===== src/rtl/tod_pkg.sv =====
// Shared types and limits for the time-of-day counter.
// Build option: define TOD_12H_EN for a 12-hour thrs display with a pm flag.
package tod_pkg;

  localparam int TIME_W  = 7;
  localparam int SEC_MAX = 59;
  localparam int MIN_MAX = 59;
  localparam int HRS_MAX = 23;

  typedef logic [TIME_W-1:0] time_t;

  typedef enum logic [1:0] {
    RUN,
    SET,
    RESYNC
  } tod_state_e;

  // Hour 0 reads as 12; hours 13..23 read as 1..11.
  function automatic time_t to_12h(input time_t hrs);
    time_t res;
    res = hrs;
    if (hrs == time_t'(0)) begin
      res = time_t'(12);
    end else if (hrs > time_t'(12)) begin
      res = hrs - time_t'(12);
    end
    return res;
  endfunction

endpackage


===== src/rtl/mod_counter.sv =====
// Modulo-MOD up-counter with synchronous clear and a combinational carry-out.
module mod_counter
  import tod_pkg::*;
#(
  parameter int MOD = 60,
  parameter int W   = TIME_W
) (
  input  logic         clk,
  input  logic         rst_n,
  input  logic         clr,
  input  logic         inc,
  output logic [W-1:0] cnt,
  output logic         wrap
);

  logic [W-1:0] cnt_d;
  logic [W-1:0] cnt_q;

  // Carry-out is combinational so a whole carry chain settles within one cycle.
  assign wrap = inc && (cnt_q == W'(MOD - 1));

  always_comb begin
    // NOTE: next-state starts as a copy of the current state so every path assigns it and no latch is inferred.
    cnt_d = cnt_q;
    if (clr) begin
      cnt_d = '0;
    end else if (wrap) begin
      cnt_d = '0;
    end else if (inc) begin
      cnt_d = cnt_q + W'(1);
    end
  end

  // NOTE: flops take non-blocking assignments so all registers update together at the edge.
  always_ff @(posedge clk or negedge rst_n) begin
    if (!rst_n) begin
      cnt_q <= '0;
    end else begin
      cnt_q <= cnt_d;
    end
  end

  assign cnt = cnt_q;

endmodule


===== src/rtl/tod_counter.sv =====
// Time-of-day counter: tick prescaler, seconds/minutes/hours chain and RUN/SET/RESYNC control.
// Build option: define TOD_12H_EN to present thrs in 12-hour form and drive pm.
module tod_counter
  import tod_pkg::*;
#(
  parameter int DIV   = 1,
  parameter int SEC_W = 7
) (
  input  logic  clk,
  input  logic  rst_n,
  input  logic  tick,
  input  logic  set_mode,
  input  logic  set_min,
  input  logic  set_hrs,
  output time_t tsec,
  output time_t tmin,
  output time_t thrs,
  output logic  pm,
  output logic  min_roll,
  output logic  day_roll,
  output logic  setting
);

  tod_state_e state_d, state_q;
  logic       min_roll_d, min_roll_q;
  logic       day_roll_d, day_roll_q;

  logic       in_run, in_set, resync_clr;
  logic       presc_inc, presc_wrap;
  logic       sec_wrap, min_inc, min_wrap, hrs_inc, hrs_wrap;
  time_t      sec_cnt, min_cnt, hrs_cnt;
  logic [SEC_W-1:0] unused_presc_cnt;

  always_comb begin
    state_d    = state_q;
    in_run     = (state_q == RUN);
    in_set     = (state_q == SET);
    resync_clr = (state_q == RESYNC);
    case (state_q)
      RUN:     if (set_mode)  state_d = SET;
      SET:     if (!set_mode) state_d = RESYNC;
      RESYNC:  state_d = RUN;
      default: state_d = RUN;
    endcase

    // In SET the minute carry is not allowed to reach the hours.
    presc_inc  = in_run && tick;
    min_inc    = in_run ? sec_wrap : (in_set && set_min);
    hrs_inc    = in_run ? min_wrap : (in_set && set_hrs);
    min_roll_d = min_inc;
    day_roll_d = in_run && hrs_wrap;
  end

  always_ff @(posedge clk or negedge rst_n) begin
    if (!rst_n) begin
      state_q    <= RUN;
      min_roll_q <= 1'b0;
      day_roll_q <= 1'b0;
    end else begin
      state_q    <= state_d;
      min_roll_q <= min_roll_d;
      day_roll_q <= day_roll_d;
    end
  end

  mod_counter #(.MOD(DIV), .W(SEC_W)) u_presc (
    .clk   (clk),
    .rst_n (rst_n),
    .clr   (resync_clr),
    .inc   (presc_inc),
    .cnt   (unused_presc_cnt),
    .wrap  (presc_wrap)
  );

  mod_counter #(.MOD(SEC_MAX + 1), .W(TIME_W)) u_sec (
    .clk   (clk),
    .rst_n (rst_n),
    .clr   (resync_clr),
    .inc   (presc_wrap),
    .cnt   (sec_cnt),
    .wrap  (sec_wrap)
  );

  mod_counter #(.MOD(MIN_MAX + 1), .W(TIME_W)) u_min (
    .clk   (clk),
    .rst_n (rst_n),
    .clr   (1'b0),
    .inc   (min_inc),
    .cnt   (min_cnt),
    .wrap  (min_wrap)
  );

  mod_counter #(.MOD(HRS_MAX + 1), .W(TIME_W)) u_hrs (
    .clk   (clk),
    .rst_n (rst_n),
    .clr   (1'b0),
    .inc   (hrs_inc),
    .cnt   (hrs_cnt),
    .wrap  (hrs_wrap)
  );

  assign tsec     = sec_cnt;
  assign tmin     = min_cnt;
  assign min_roll = min_roll_q;
  assign day_roll = day_roll_q;
  assign setting  = (state_q == SET);

`ifdef TOD_12H_EN
  assign thrs = to_12h(hrs_cnt);
  assign pm   = (hrs_cnt >= time_t'(12));
`else
  assign thrs = hrs_cnt;
  assign pm   = 1'b0;
`endif

endmodule


===== config.mk =====
export PLATFORM = asap7
export DESIGN_NAME = tod_counter
export DESIGN_NICKNAME = d
export VERILOG_FILES = /design/src/rtl/tod_pkg.sv /design/src/rtl/mod_counter.sv /design/src/rtl/tod_counter.sv
export SDC_FILE = /design/constraint.sdc
export NUM_CORES = 1
export LEC_CHECK = 0
export BUFFER_PORTS_ARGS = -buffer_cell BUFx3_ASAP7_75t_R
export CAP_MARGIN = 40
export CELL_PAD_IN_SITES_DETAIL_PLACEMENT = 1
export CELL_PAD_IN_SITES_GLOBAL_PLACEMENT = 2
export CORE_MARGIN = 1
export CORE_UTILIZATION = 41
export CORNER = BC
export DETAILED_ROUTE_END_ITERATION = 6
export PLACE_DENSITY = 0.84
export SLEW_MARGIN = 20
export SYNTH_ARGS = -nofsm -noshare
export SYNTH_HDL_FRONTEND = slang
export SYNTH_SLANG_ARGS = --single-unit
export TNS_END_PERCENT = 50

===== constraint.sdc =====
# times in ps, capacitances in fF
create_clock -name clk -period 550 [get_ports clk]
set_input_delay 27.5 -clock clk [delete_from_list [all_inputs] [get_ports clk]]
set_output_delay 27.5 -clock clk [all_outputs]
set_load 5 [all_outputs]

# Yosys cells after proc, flatten, opt, wreduce, memory -nomap -nowiden
# Index checks and enable logic that the tools add are counted.
[op_classes]
muxes = 15
n_addsub = 4
eq_ne = 7
reduce_logical = 15
[op_table]
columns = ["cell", "count"]
rows = [
  ["two-way mux 7 bit", 10],
  ["adder 7 x 1 -> 7 bit (second input constant)", 4],
  ["equality test 7 x 6 -> 1 bit (second input constant)", 2],
  ["logical AND 1 bit", 8],
  ["equality test 7 x 5 -> 1 bit (second input constant)", 1],
  ["logical NOT 7 bit", 1],
  ["nonzero test 3 bit", 2],
  ["two-way mux 2 bit", 2],
  ["!= test 2 bit (second input constant)", 2],
  ["case mux 2 bit (2 select lines)", 1],
  ["nonzero test 2 bit", 2],
  ["equality test 2 x 1 -> 1 bit (second input constant)", 1],
  ["equality test 2 bit (second input constant)", 1],
  ["logical NOT 2 bit", 1],
  ["two-way mux 1 bit", 2],
  ["AND reduction 2 bit", 1],
]
[word_totals]
out_inout_bits = 25
word_cells = 48
register_bits = 32
input_bits = 6

# Logic depth before layout (Yosys ltp)
# Gate-level depths: netlist (run 1).
[logic_depth]
ltp_word = 9
depth_mapped = 7
ltp_nobuf = 6

# By module
# Synthesis (run 1) repeated with hierarchy kept, for this count alone.
[unflattened]
cells_unflattened = 212
area_unflattened_um2 = 28.387
[by_module_without_submodules]
columns = ["mod", "n_inst", "seq_area_each_um2", "cells_per_inst", "area_each_um2"]
rows = [
  ["mod_counter at u_min ...", 2, 2.654, 48, 6.532],
  ["mod_counter at u_presc", 1, 2.654, 51, 6.590],
  ["mod_counter at u_hrs", 1, 2.654, 42, 5.759],
  ["tod_counter", 1, 1.516, 23, 2.974],
]

# Worst setup path after synthesis (run 1)
# No wires, ideal clock.
[synth_timing]
path_type = "reg2reg"
from = "register u_sec.cnt_q[1] (netlist: u_sec.cnt[1])"
to = "register u_min.cnt_q[5] (netlist: u_min.cnt[5])"
path_stages_with_launch = 7
t_required_ps = 544.1
setup_slack_ps = 318.8
setup_time_ps = 5.9
arrival_ps = 225.3
n_path_buf = 0
period_less_slack_ps = 231.2
path_cell_list = "DFFASRHQNx1 OR4x1 OR4x1 OA33x2 OR3x1 OR2x2 OA211x2"
[synth_via]
elab_chain_cells = 5
word_cells_on_any_way = 6
classes_between = "eq/ne (1); mux (2); reduce/logical (3)"
[synth_rtl]
columns = ["element", "line", "rtl"]
rows = [
  ["start: declaration", "mod_counter.sv:17", "logic [W-1:0] cnt_q;"],
  ["start signal: assignment", "mod_counter.sv:39", "cnt_q <= cnt_d;"],
  ["equality test 7 x 6 -> 1 bit *", "mod_counter.sv:20", "assign wrap = inc && (cnt_q == W'(MOD - 1));"],
  ["logical AND 1 bit *", "mod_counter.sv:20", ""],
  ["two-way mux 1 bit *", "tod_counter.sv:48", "min_inc = in_run ? sec_wrap : (in_set && set_min);"],
  ["logical AND 1 bit", "mod_counter.sv:20", ""],
  ["two-way mux 7 bit / nonzero test 2 bit (equally long branches)", "--", ""],
  ["end signal: assignment", "mod_counter.sv:39", ""],
  ["end: declaration", "mod_counter.sv:17", ""],
]
# Every way passes the cells marked *; elsewhere a longest branch is shown, timed or not.
# A chain may end at the register's enable or synchronous reset.

# Final worst setup path (run 1)
# Ends and elaborated chain as after synthesis.

==> out/summary.txt, run 1 <==
IO Pins = 31
Max Buffers Root-to-Sink = 2
CP cell instances = OR4x1 > OR4x1 > OA33x2 > OR3x1 > OR2x2 > OA211x2
First-pass GRT wire length = 790 um
Post-layout util = 53.2%
Area occupied by multi-input gates = 10.9 um2
# DRC = 0
CTS Hold Buffers Added = 2
Iter 0 DRT Violations = 27
Post-route cell area = 31.1 um2
Avg Inst Size Synth = 0.147 um2
CP dominant cell by count = OR4x1
Critical Path End Type = register
Final GP Congestion = 0.526
DIE AREA = 95.3 um2
H-tree levels = 2
Mapped Area = 24.7 um2
Worst min-delay path class = in2reg
Largest net degree at the start of global routing = 33
F_max = 4040 MHz
WHS = 6.95 ps
Register area = 12.1 um2
Crit path required time = 583 ps
Vias = 1678
Die X = 9.76 um
Main synth FF type = DFFASRHQNx1
Diode count = 0
Netlist cell types = 32
Final worst path period need = 248 ps
PwrDens = 12300 nW/um2
Maxcap violations = 0
Most area-hungry cell type in the Yosys netlist = DFFASRHQNx1
Most frequent cells in the layout = DFFASRHQNx1 (32), TIEHIx1 (32), INVx1 (29), BUFx3 (29), OR3x1 (13)
Post-CTS Setup Bufs = 0
Clock sink count = 32
Total Wirelength = 478 um
Critical path class = reg2reg
Yosys warns = 1
Lkg Pwr = 15.9 nW
GRT Total Usage = 6.38%
GRT overflow = 0
Initial core utilization = 42.3%
M3 Routed Length = 253 um
Crit path max fanout = 7
Layout Skew = 3.28 ps
First drt pass iteration count = 3
Final Hold Viols = 0
Area contributors post-synth = DFFASRHQNx1 (49%), XNOR2x2 (7.1%), INVx1 (5.1%), OR3x1 (4.6%), AND2x2 (3.5%)
Outcome = finished, final reports clean
Hpwl dp = 366 um
CP top delay family = simple AND/OR/NAND/NOR gates
CTS tree = built
Post_cts resized = 0
Final period util = 45.1%
IO Port Bufs = 29
M2 wire length = 175 um
Die Height = 9.76 um
ANT nets after route = 0
# rows = 28
Asr flop ratio synth = 100%
Least-Margin Pin Slew = 72.9 ps
Filler cells = 406
Final Max Tran Viols = 0
Later-pin clock latency in the skew report = 37 ps
Slowest cell on the critical path = DFFASRHQNx1
Buf+Inv Stages, Crit Path = 0
Clock transition at the registers of the reported paths = 23 ps
Critical path launch point type = register
Placed cell areas = 29.9 um2
Core area = 58.4 um2
WL M4 = 26 um
Worst slew margin = 77.2%
CP Data Arrival Time = 281 ps
# nets final = 239
Power, Total = 0.000381 W
Area share of the largest cell type after synthesis = 49.1%
Number of global-route vias before repair = 1689
Worst stage delay on the critical path = 56 ps
Yosys reg bits = 32
CTS root buffer = BUFx2
Area Growth Syn to Fin = 25.8%
Sequential share of the synthesized area = 49.1%
Cts bufs inserted = 5
RSZ-0062 raised after global routing = false
Fin Setup TNS = 0 ps
Vias/cell = 5.79
VDD IR max = 1600 uV
Number of setup violations in the final report = 0
Synth Instances = 168
Share of cells above drive strength 1 = 33.8%
Drt wl/cell = 1.65 um
## state kept, by name, summed over array words and instances, names as in the netlist
register and cells:
u_presc.cnt 7, min_roll 1, u_sec.cnt 7, u_hrs.cnt 7, day_roll 1, u_min.cnt 7
state_q 2
## kinds of logic (layout without fill, tap and decap cells)
group / Yosys count / in the layout / share of synthesized area, %
AND/OR/NAND/NOR: 60 / 60 / 23.3
XOR/XNOR: 14 / 14 / 9.20
flip-flops: 32 / 32 / 49.1
AO/OA/AOI/OAI: 27 / 27 / 11.7
other: 2 / 33 / 0.354
buffers and inverters: 33 / 68 / 6.37
## synth_stat cells, types with 2 or more instances
cell,n
AO21x1,7
BUFx2,3
NOR2x1,3
AOI21x1,6
DFFASRHQNx1,32
OA21x2,5
OR3x1,13
XNOR2x2,11
NAND2x1,7
AND4x1,3
AND3x1,9
OR2x2,3
INVx1,29
OR2x4,2
XNOR2x1,2
OR4x1,4
OAI21x1,5
AND2x2,10
## area by class of cell
class | count | area share [%]
Sequential cell | 32 | 39.0
Multi-Input combinational cell | 101 | 35.1
Timing Repair Buffer | 31 | 8.63
Tap cell | 56 | 5.25
Tie cell | 33 | 4.64
Inverter | 29 | 4.08
Clock buffer | 8 | 3.24
## power breakdown
group	internal (W)	switching, W
Combinational	0.0000798	0.0000908
Clock	0.0000448	0.0000300
Sequential	0.000105	0.0000309
## per-stage QoR
step	worst slack, ps	std cells
after floorplan	319	199
after global placement	313	280
after detailed placement	309	280
after CTS	304	290
after global routing	298	290
final	302	290
## final timing paths
| check | from | to | slack [ps] | depth (start not counted) |
|---|---|---|---|---|
| max | u_sec.cnt[1] | u_min.cnt[5] | 302 | 6 |
| min in group asynchronous | rst_n | day_roll | 8 | 2 |
| min reg2reg | u_min.cnt[6] | u_min.cnt[6] | 44 | 2 |
| max in group asynchronous | rst_n | u_min.cnt[2] | 524 | 2 |
| max reg2reg | u_sec.cnt[1] | u_min.cnt[5] | 302 | 6 |
| min | set_min | min_roll | 7 | 2 |
## routing by layer
| layer | global-route usage, % | vias up | part of all wire, % |
|---|---|---|---|
| M1 | - | 641 | - |
| M2 | 12.6 | 940 | 37 |
| M3 | 13.6 | 70 | 53 |
| M4 | 2.28 | 27 | 5.4 |
| M5 | 2.46 | 0 | 4.6 |
| M6 | 0 | 0 | 0 |
| M7 | 0 | - | 0 |
Note: power is estimated with default switching activity, not from simulation.
==> inputs of run 2 (changes only) <==
ABC_AREA = 1   (was default)
CORE_UTILIZATION = 38   (was 41)
PLACE_DENSITY = 0.79   (was 0.84)
clock period = 230 ps   (was 550 ps; I/O delays follow)
==> out/summary.txt, run 2 <==
Outcome = finished, final reports clean
Area share of the largest cell type after synthesis = 43.3%
R2r endpoint = u_hrs.cnt[2]
WL M4 = 34 um
Most frequent cells in the layout = INVx1 (42), BUFx3 (34), DFFASRHQNx1 (32), TIEHIx1 (32), NAND2x1 (21)
Vias/cell = 5.51
Clock sink count = 32
Post-layout util = 48.7%
F_max = 4660 MHz
Share of cells above drive strength 1 = 29.1%
Critical Path End Type = register
Avg Inst Size Synth = 0.137 um2
PwrDens = 25800 nW/um2
Layout Skew = 3.39 ps
IO Port Bufs = 29
# nets final = 284
Clock transition at the registers of the reported paths = 23 ps
CTS tree = built
GRT overflow = 0
CTS root buffer = BUFx2
First-pass GRT wire length = 839 um
Filler cells = 508
GRT Total Usage = 5.92%
Crit path max fanout = 11
Total Wirelength = 499 um
ANT nets after route = 0
Asr flop ratio synth = 100%
Largest net degree at the start of global routing = 33
Number of setup violations in the final report = 0
Area Growth Syn to Fin = 24.2%
Synth Instances = 205
Worst stage delay on the critical path = 55 ps
Most area-hungry cell type in the Yosys netlist = DFFASRHQNx1
VDD IR max = 3350 uV
# DRC = 0
Core area = 71.4 um2
Seq pwr share = 34.6%
Die Height = 10.6 um
CTS Hold Buffers Added = 4
Drt wl/cell = 1.47 um
Slowest cell on the critical path = DFFASRHQNx1
Number of global-route vias before repair = 1899
FF-to-FF setup slack = 15 ps
Lkg Pwr = 17.6 nW
RSZ-0062 raised after global routing = false
CP cell instances = NOR2x1 > AND2x2 > NAND2x1 > OAI21x1 > NAND2x2 > OAI21x1 > BUFx3 > AND2x2 > NOR2x1
M3 Routed Length = 250 um
Cts bufs inserted = 5
Psw = 0.000381 W
Final period util = 93.4%
Critical path launch point type = register
Later-pin clock latency in the skew report = 37 ps
Yosys reg bits = 32
H-tree levels = 2
Final Hold Viols = 0
Final Max Tran Viols = 0
Least-Margin Pin Slew = 109 ps
M2 wire length = 193 um
Maxcap violations = 0
R2R cell count = 9
Initial core utilization = 39.2%
Synth cell count leaders = INVx1 (42), DFFASRHQNx1 (32), NAND2x1 (21)
Crit path required time = 255 ps
Post-CTS Setup Bufs = 0
First drt pass iteration count = 3
IO Pins = 31
Post_cts resized = 0
Leading cell type in the layout, fill and taps excluded = INVx1
Yosys warns = 1
Fin Setup TNS = 0 ps
Final GP Congestion = 0.533
Reg-to-Reg Start = u_sec.cnt[0]
Final worst path period need = 215 ps
Internal = 0.000518 W
Setup crit start = u_sec.cnt[0]
Combinational fraction of design power = 49.9%
CP Data Arrival Time = 240 ps
Hpwl dp = 386 um
Worst slew margin = 65.9%
# rows = 31
Sw frac = 42.4%
Top-count cell post-synth = INVx1
DIE AREA = 112 um2
Diode count = 0
Main synth FF type = DFFASRHQNx1
Clock power share = 15.6%
Mapped Area = 28.0 um2
Area contributors post-synth = DFFASRHQNx1 (43%), XOR2x2 (8.6%), INVx1 (6.6%), NAND2x1 (6.6%), AND3x1 (5.6%)
Iter 0 DRT Violations = 31
Sequential share of the synthesized area = 43.3%
Critical Path Sink = u_hrs.cnt[2]
Max Buffers Root-to-Sink = 2
Die X = 10.6 um
Critical path class = reg2reg
Worst min-delay path class = in2reg
Netlist cell types = 27
Vias = 1873
## run 2: cell count changes in the layout (fill, tap and decap cells not counted), sizes merged, moves of 5 or more
cell / change
AND3: +9
AO21: +5
BUF: +7
INV: +15
NAND2: +16
NOR2: +12
OR3: -15
OR4: -5
XNOR2: -13
XOR2: +14
## run 2: per-layer routing
layer	GRT usage (%)	share of wire, %	vias up
M3	12.2	50	62
M7	0	0	-
M4	2.72	6.8	23
M6	0	0	0
M2	11.6	39	1041
M1	-	-	747
M5	2.45	4.2	0
## run 2: power by group through the flow
stage,Clock (W),Combinational [W],Sequential (W)
2_1_floorplan,0,0.000346,0.000311
3_3_place_gp,0,0.000449,0.000316
3_5_place_dp,0,0.000451,0.000317
4_1_cts,0.000142,0.000453,0.000311
5_1_grt,0.000149,0.000469,0.000316
6_report,0.000140,0.000448,0.000311
## run 2: worst min path at each step
stage,start,to,slack [ps],depth (start not counted)
2_1_floorplan,rst_n,day_roll,-5,0
3_3_place_gp,rst_n,u_sec.cnt[4],23,1
3_5_place_dp,rst_n,u_sec.cnt[4],23,1
4_1_cts,set_min,u_min.cnt[3],0.3,6
5_1_grt,set_mode,state_q[0],6,4
6_report,set_mode,state_q[0],8,4
## run 2: layout make-up
| class | count | area, um2 | area share, % |
|---|---|---|---|
| inverter | 44 | 1.95 | 5.62 |
| tie | 33 | 1.44 | 4.15 |
| clock buffer | 7 | 0.714 | 2.05 |
| multi-input combinational | 123 | 13.4 | 38.5 |
| timing repair buffer | 39 | 3.34 | 9.60 |
| sequential | 32 | 12.1 | 34.9 |
| tap | 62 | 1.81 | 5.20 |
## run 2: per-stage QoR
step	hold slack (ps)	std cells	area, um2	worst slack [ps]	power [W]
final	7.61	340	34.8	15.3	0.000899
after global routing	6.12	340	34.8	6.87	0.000934
after CTS	0.263	339	34.7	14.9	0.000906
after detailed placement	23.0	328	33.7	18.3	0.000768
after global placement	22.7	328	33.7	22.1	0.000766
after floorplan	-5.40	236	29.4	10.8	0.000657
## run 2: kinds of logic after synthesis
family,share of synthesized area [%]
buf+inv,8.54
compound gates,11.7
simple gates,27.5
xor+xnor,8.59
other cells,0.312
flops,43.3
## run 2: worst max-delay path: cells and delay by family, from the launching register on
family          cells  cell delay (ps)
simple gates        6               99
flops               1               55
buf+inv             1               24
compound gates      2               23
==> inputs of run 3 (changes only) <==
GPL_TIMING_DRIVEN = 0   (was default)
==> out/summary.txt, run 3 (synthesized netlist as in run 2, its figures left out) <==
Vias = 1843
Most frequent cells in the layout = INVx1 (42), DFFASRHQNx1 (32), TIEHIx1 (32), BUFx3 (32), NAND2x1 (21)
Cts bufs inserted = 5
PwrDens = 25700 nW/um2
CP top delay family = simple AND/OR/NAND/NOR gates
GRT Total Usage = 5.84%
Final Max Tran Viols = 0
Later-pin clock latency in the skew report = 38 ps
WL M4 = 37 um
Die X = 10.6 um
RSZ-0062 raised after global routing = false
Worst slew margin = 66.4%
H-tree levels = 2
Largest net degree at the start of global routing = 33
Core area = 71.4 um2
# nets final = 286
Number of global-route vias before repair = 1855
Final period util = 94.6%
Initial core utilization = 39.2%
# DRC = 0
Total Wirelength = 488 um
Worst stage delay on the critical path = 57 ps
M2 wire length = 187 um
IO Pins = 31
Placed cell areas = 33.7 um2
Crit path max fanout = 10
ANT nets after route = 0
Drt wl/cell = 1.42 um
Critical path class = reg2reg
First drt pass iteration count = 2
Final worst path period need = 218 ps
VDD IR max = 4070 uV
Power, Total = 0.000903 W
Vias/cell = 5.37
Layout Skew = 3.13 ps
Number of setup violations in the final report = 0
CTS root buffer = BUFx2
Buf+Inv Stages, Crit Path = 1
Share of cells above drive strength 1 = 29.9%
Filler cells = 516
DIE AREA = 112 um2
Crit path required time = 256 ps
Lkg Pwr = 17.9 nW
Diode count = 0
Critical Path End Type = register
M3 Routed Length = 246 um
Die Height = 10.6 um
Clock sink count = 32
CP Data Arrival Time = 243 ps
First-pass GRT wire length = 842 um
Slowest cell on the critical path = DFFASRHQNx1
Area Growth Syn to Fin = 25.2%
Iter 0 DRT Violations = 20
Final Hold Viols = 0
Leading cell type in the layout, fill and taps excluded = INVx1
Max Buffers Root-to-Sink = 2
Hpwl dp = 372 um
Critical path launch point type = register
Post-route cell area = 35.1 um2
# rows = 31
GRT overflow = 0
IO Port Bufs = 29
Clock transition at the registers of the reported paths = 23 ps
Post_cts resized = 0
Maxcap violations = 0
Final GP Congestion = 0.528
Outcome = finished, final reports clean
CP cell instances = NAND3x1 > NOR2x2 > NAND2x2 > OAI21x1 > NAND2x2 > OAI21x1 > BUFx6f > XOR2x2
Least-Margin Pin Slew = 108 ps
CTS tree = built
Worst min-delay path class = in2reg
F_max = 4600 MHz
-- run 3: cell count changes in the layout (fill, tap and decap cells not counted), sizes merged --
cell and change:
INV +1, BUF +2
-- run 3: through the flow --
stage	hold WS, ps	setup TNS [ps]	utilization (%)	setup WS (ps)	cells
after global placement	22.2	-7.95	47.2	-7.60	327
after CTS	6.70	0	49.1	11.8	343
after detailed placement	22.8	-12.1	47.2	-8.86	327
after floorplan	-5.40	0	-	10.8	236
final	7.47	0	49.1	12.5	343
after global routing	6.33	0	49.1	5.93	343
-- run 3: cell type report --
cell class	count	area (um2)	share of cell area (%)
Clock inverter	1	0.0729	0.208
Buffer	4	0.437	1.25
Tie cell	33	1.44	4.11
Sequential cell	32	12.1	34.6
Tap cell	62	1.81	5.15
Multi-Input combinational cell	123	13.4	38.2
Timing Repair Buffer	37	3.16	9.02
Inverter	44	1.95	5.57
Clock buffer	7	0.671	1.91
-- run 3: where the power goes --
group          switching [W]  internal (W)  leakage [nW]
Sequential         0.0000598      0.000250          3.48
Clock              0.0000763     0.0000664         0.538
Combinational       0.000250      0.000200          13.9
-- run 3: path summary, 6_finish.rpt --
| path | slack (ps) | to | cells after the start | startpoint |
|---|---|---|---|---|
| max | 12 | u_hrs.cnt[0] | 8 | u_presc.cnt[1] |
| min | 7 | state_q[0] | 4 | set_mode |
| max reg2reg | 12 | u_hrs.cnt[0] | 8 | u_presc.cnt[1] |
| min reg2reg | 39 | u_hrs.cnt[6] | 1 | u_hrs.cnt[6] |
| max in group asynchronous | 196 | u_min.cnt[6] | 3 | rst_n |
| min in group asynchronous | 9 | u_sec.cnt[3] | 3 | rst_n |
-- run 3: repair_timing --
action                                 CTS  global route
setup endpoints to repair                3             0
setup buffers                            3             0
endpoints found under the hold margin   35             0
hold buffers                             5             0
-- run 3: routing by layer --
layer  share of wire, %  vias up  global-route usage [%]
M1                    -      752                       -
M2                   38     1003                    12.3
M3                   50       67                    12.1
M4                  7.6       21                    2.32
M5                  3.5        0                    1.77
M6                    0        0                       0
M7                    0        -                       0
-- run 3: worst reg2reg max path, stage delays in order, from the launching register on --
cell and delay [ps]:
DFFASRHQNx1 57, NAND3x1 25, NOR2x2 13, NAND2x2 20
OAI21x1 17, NAND2x2 14, OAI21x1 13, BUFx6f 20
XOR2x2 26
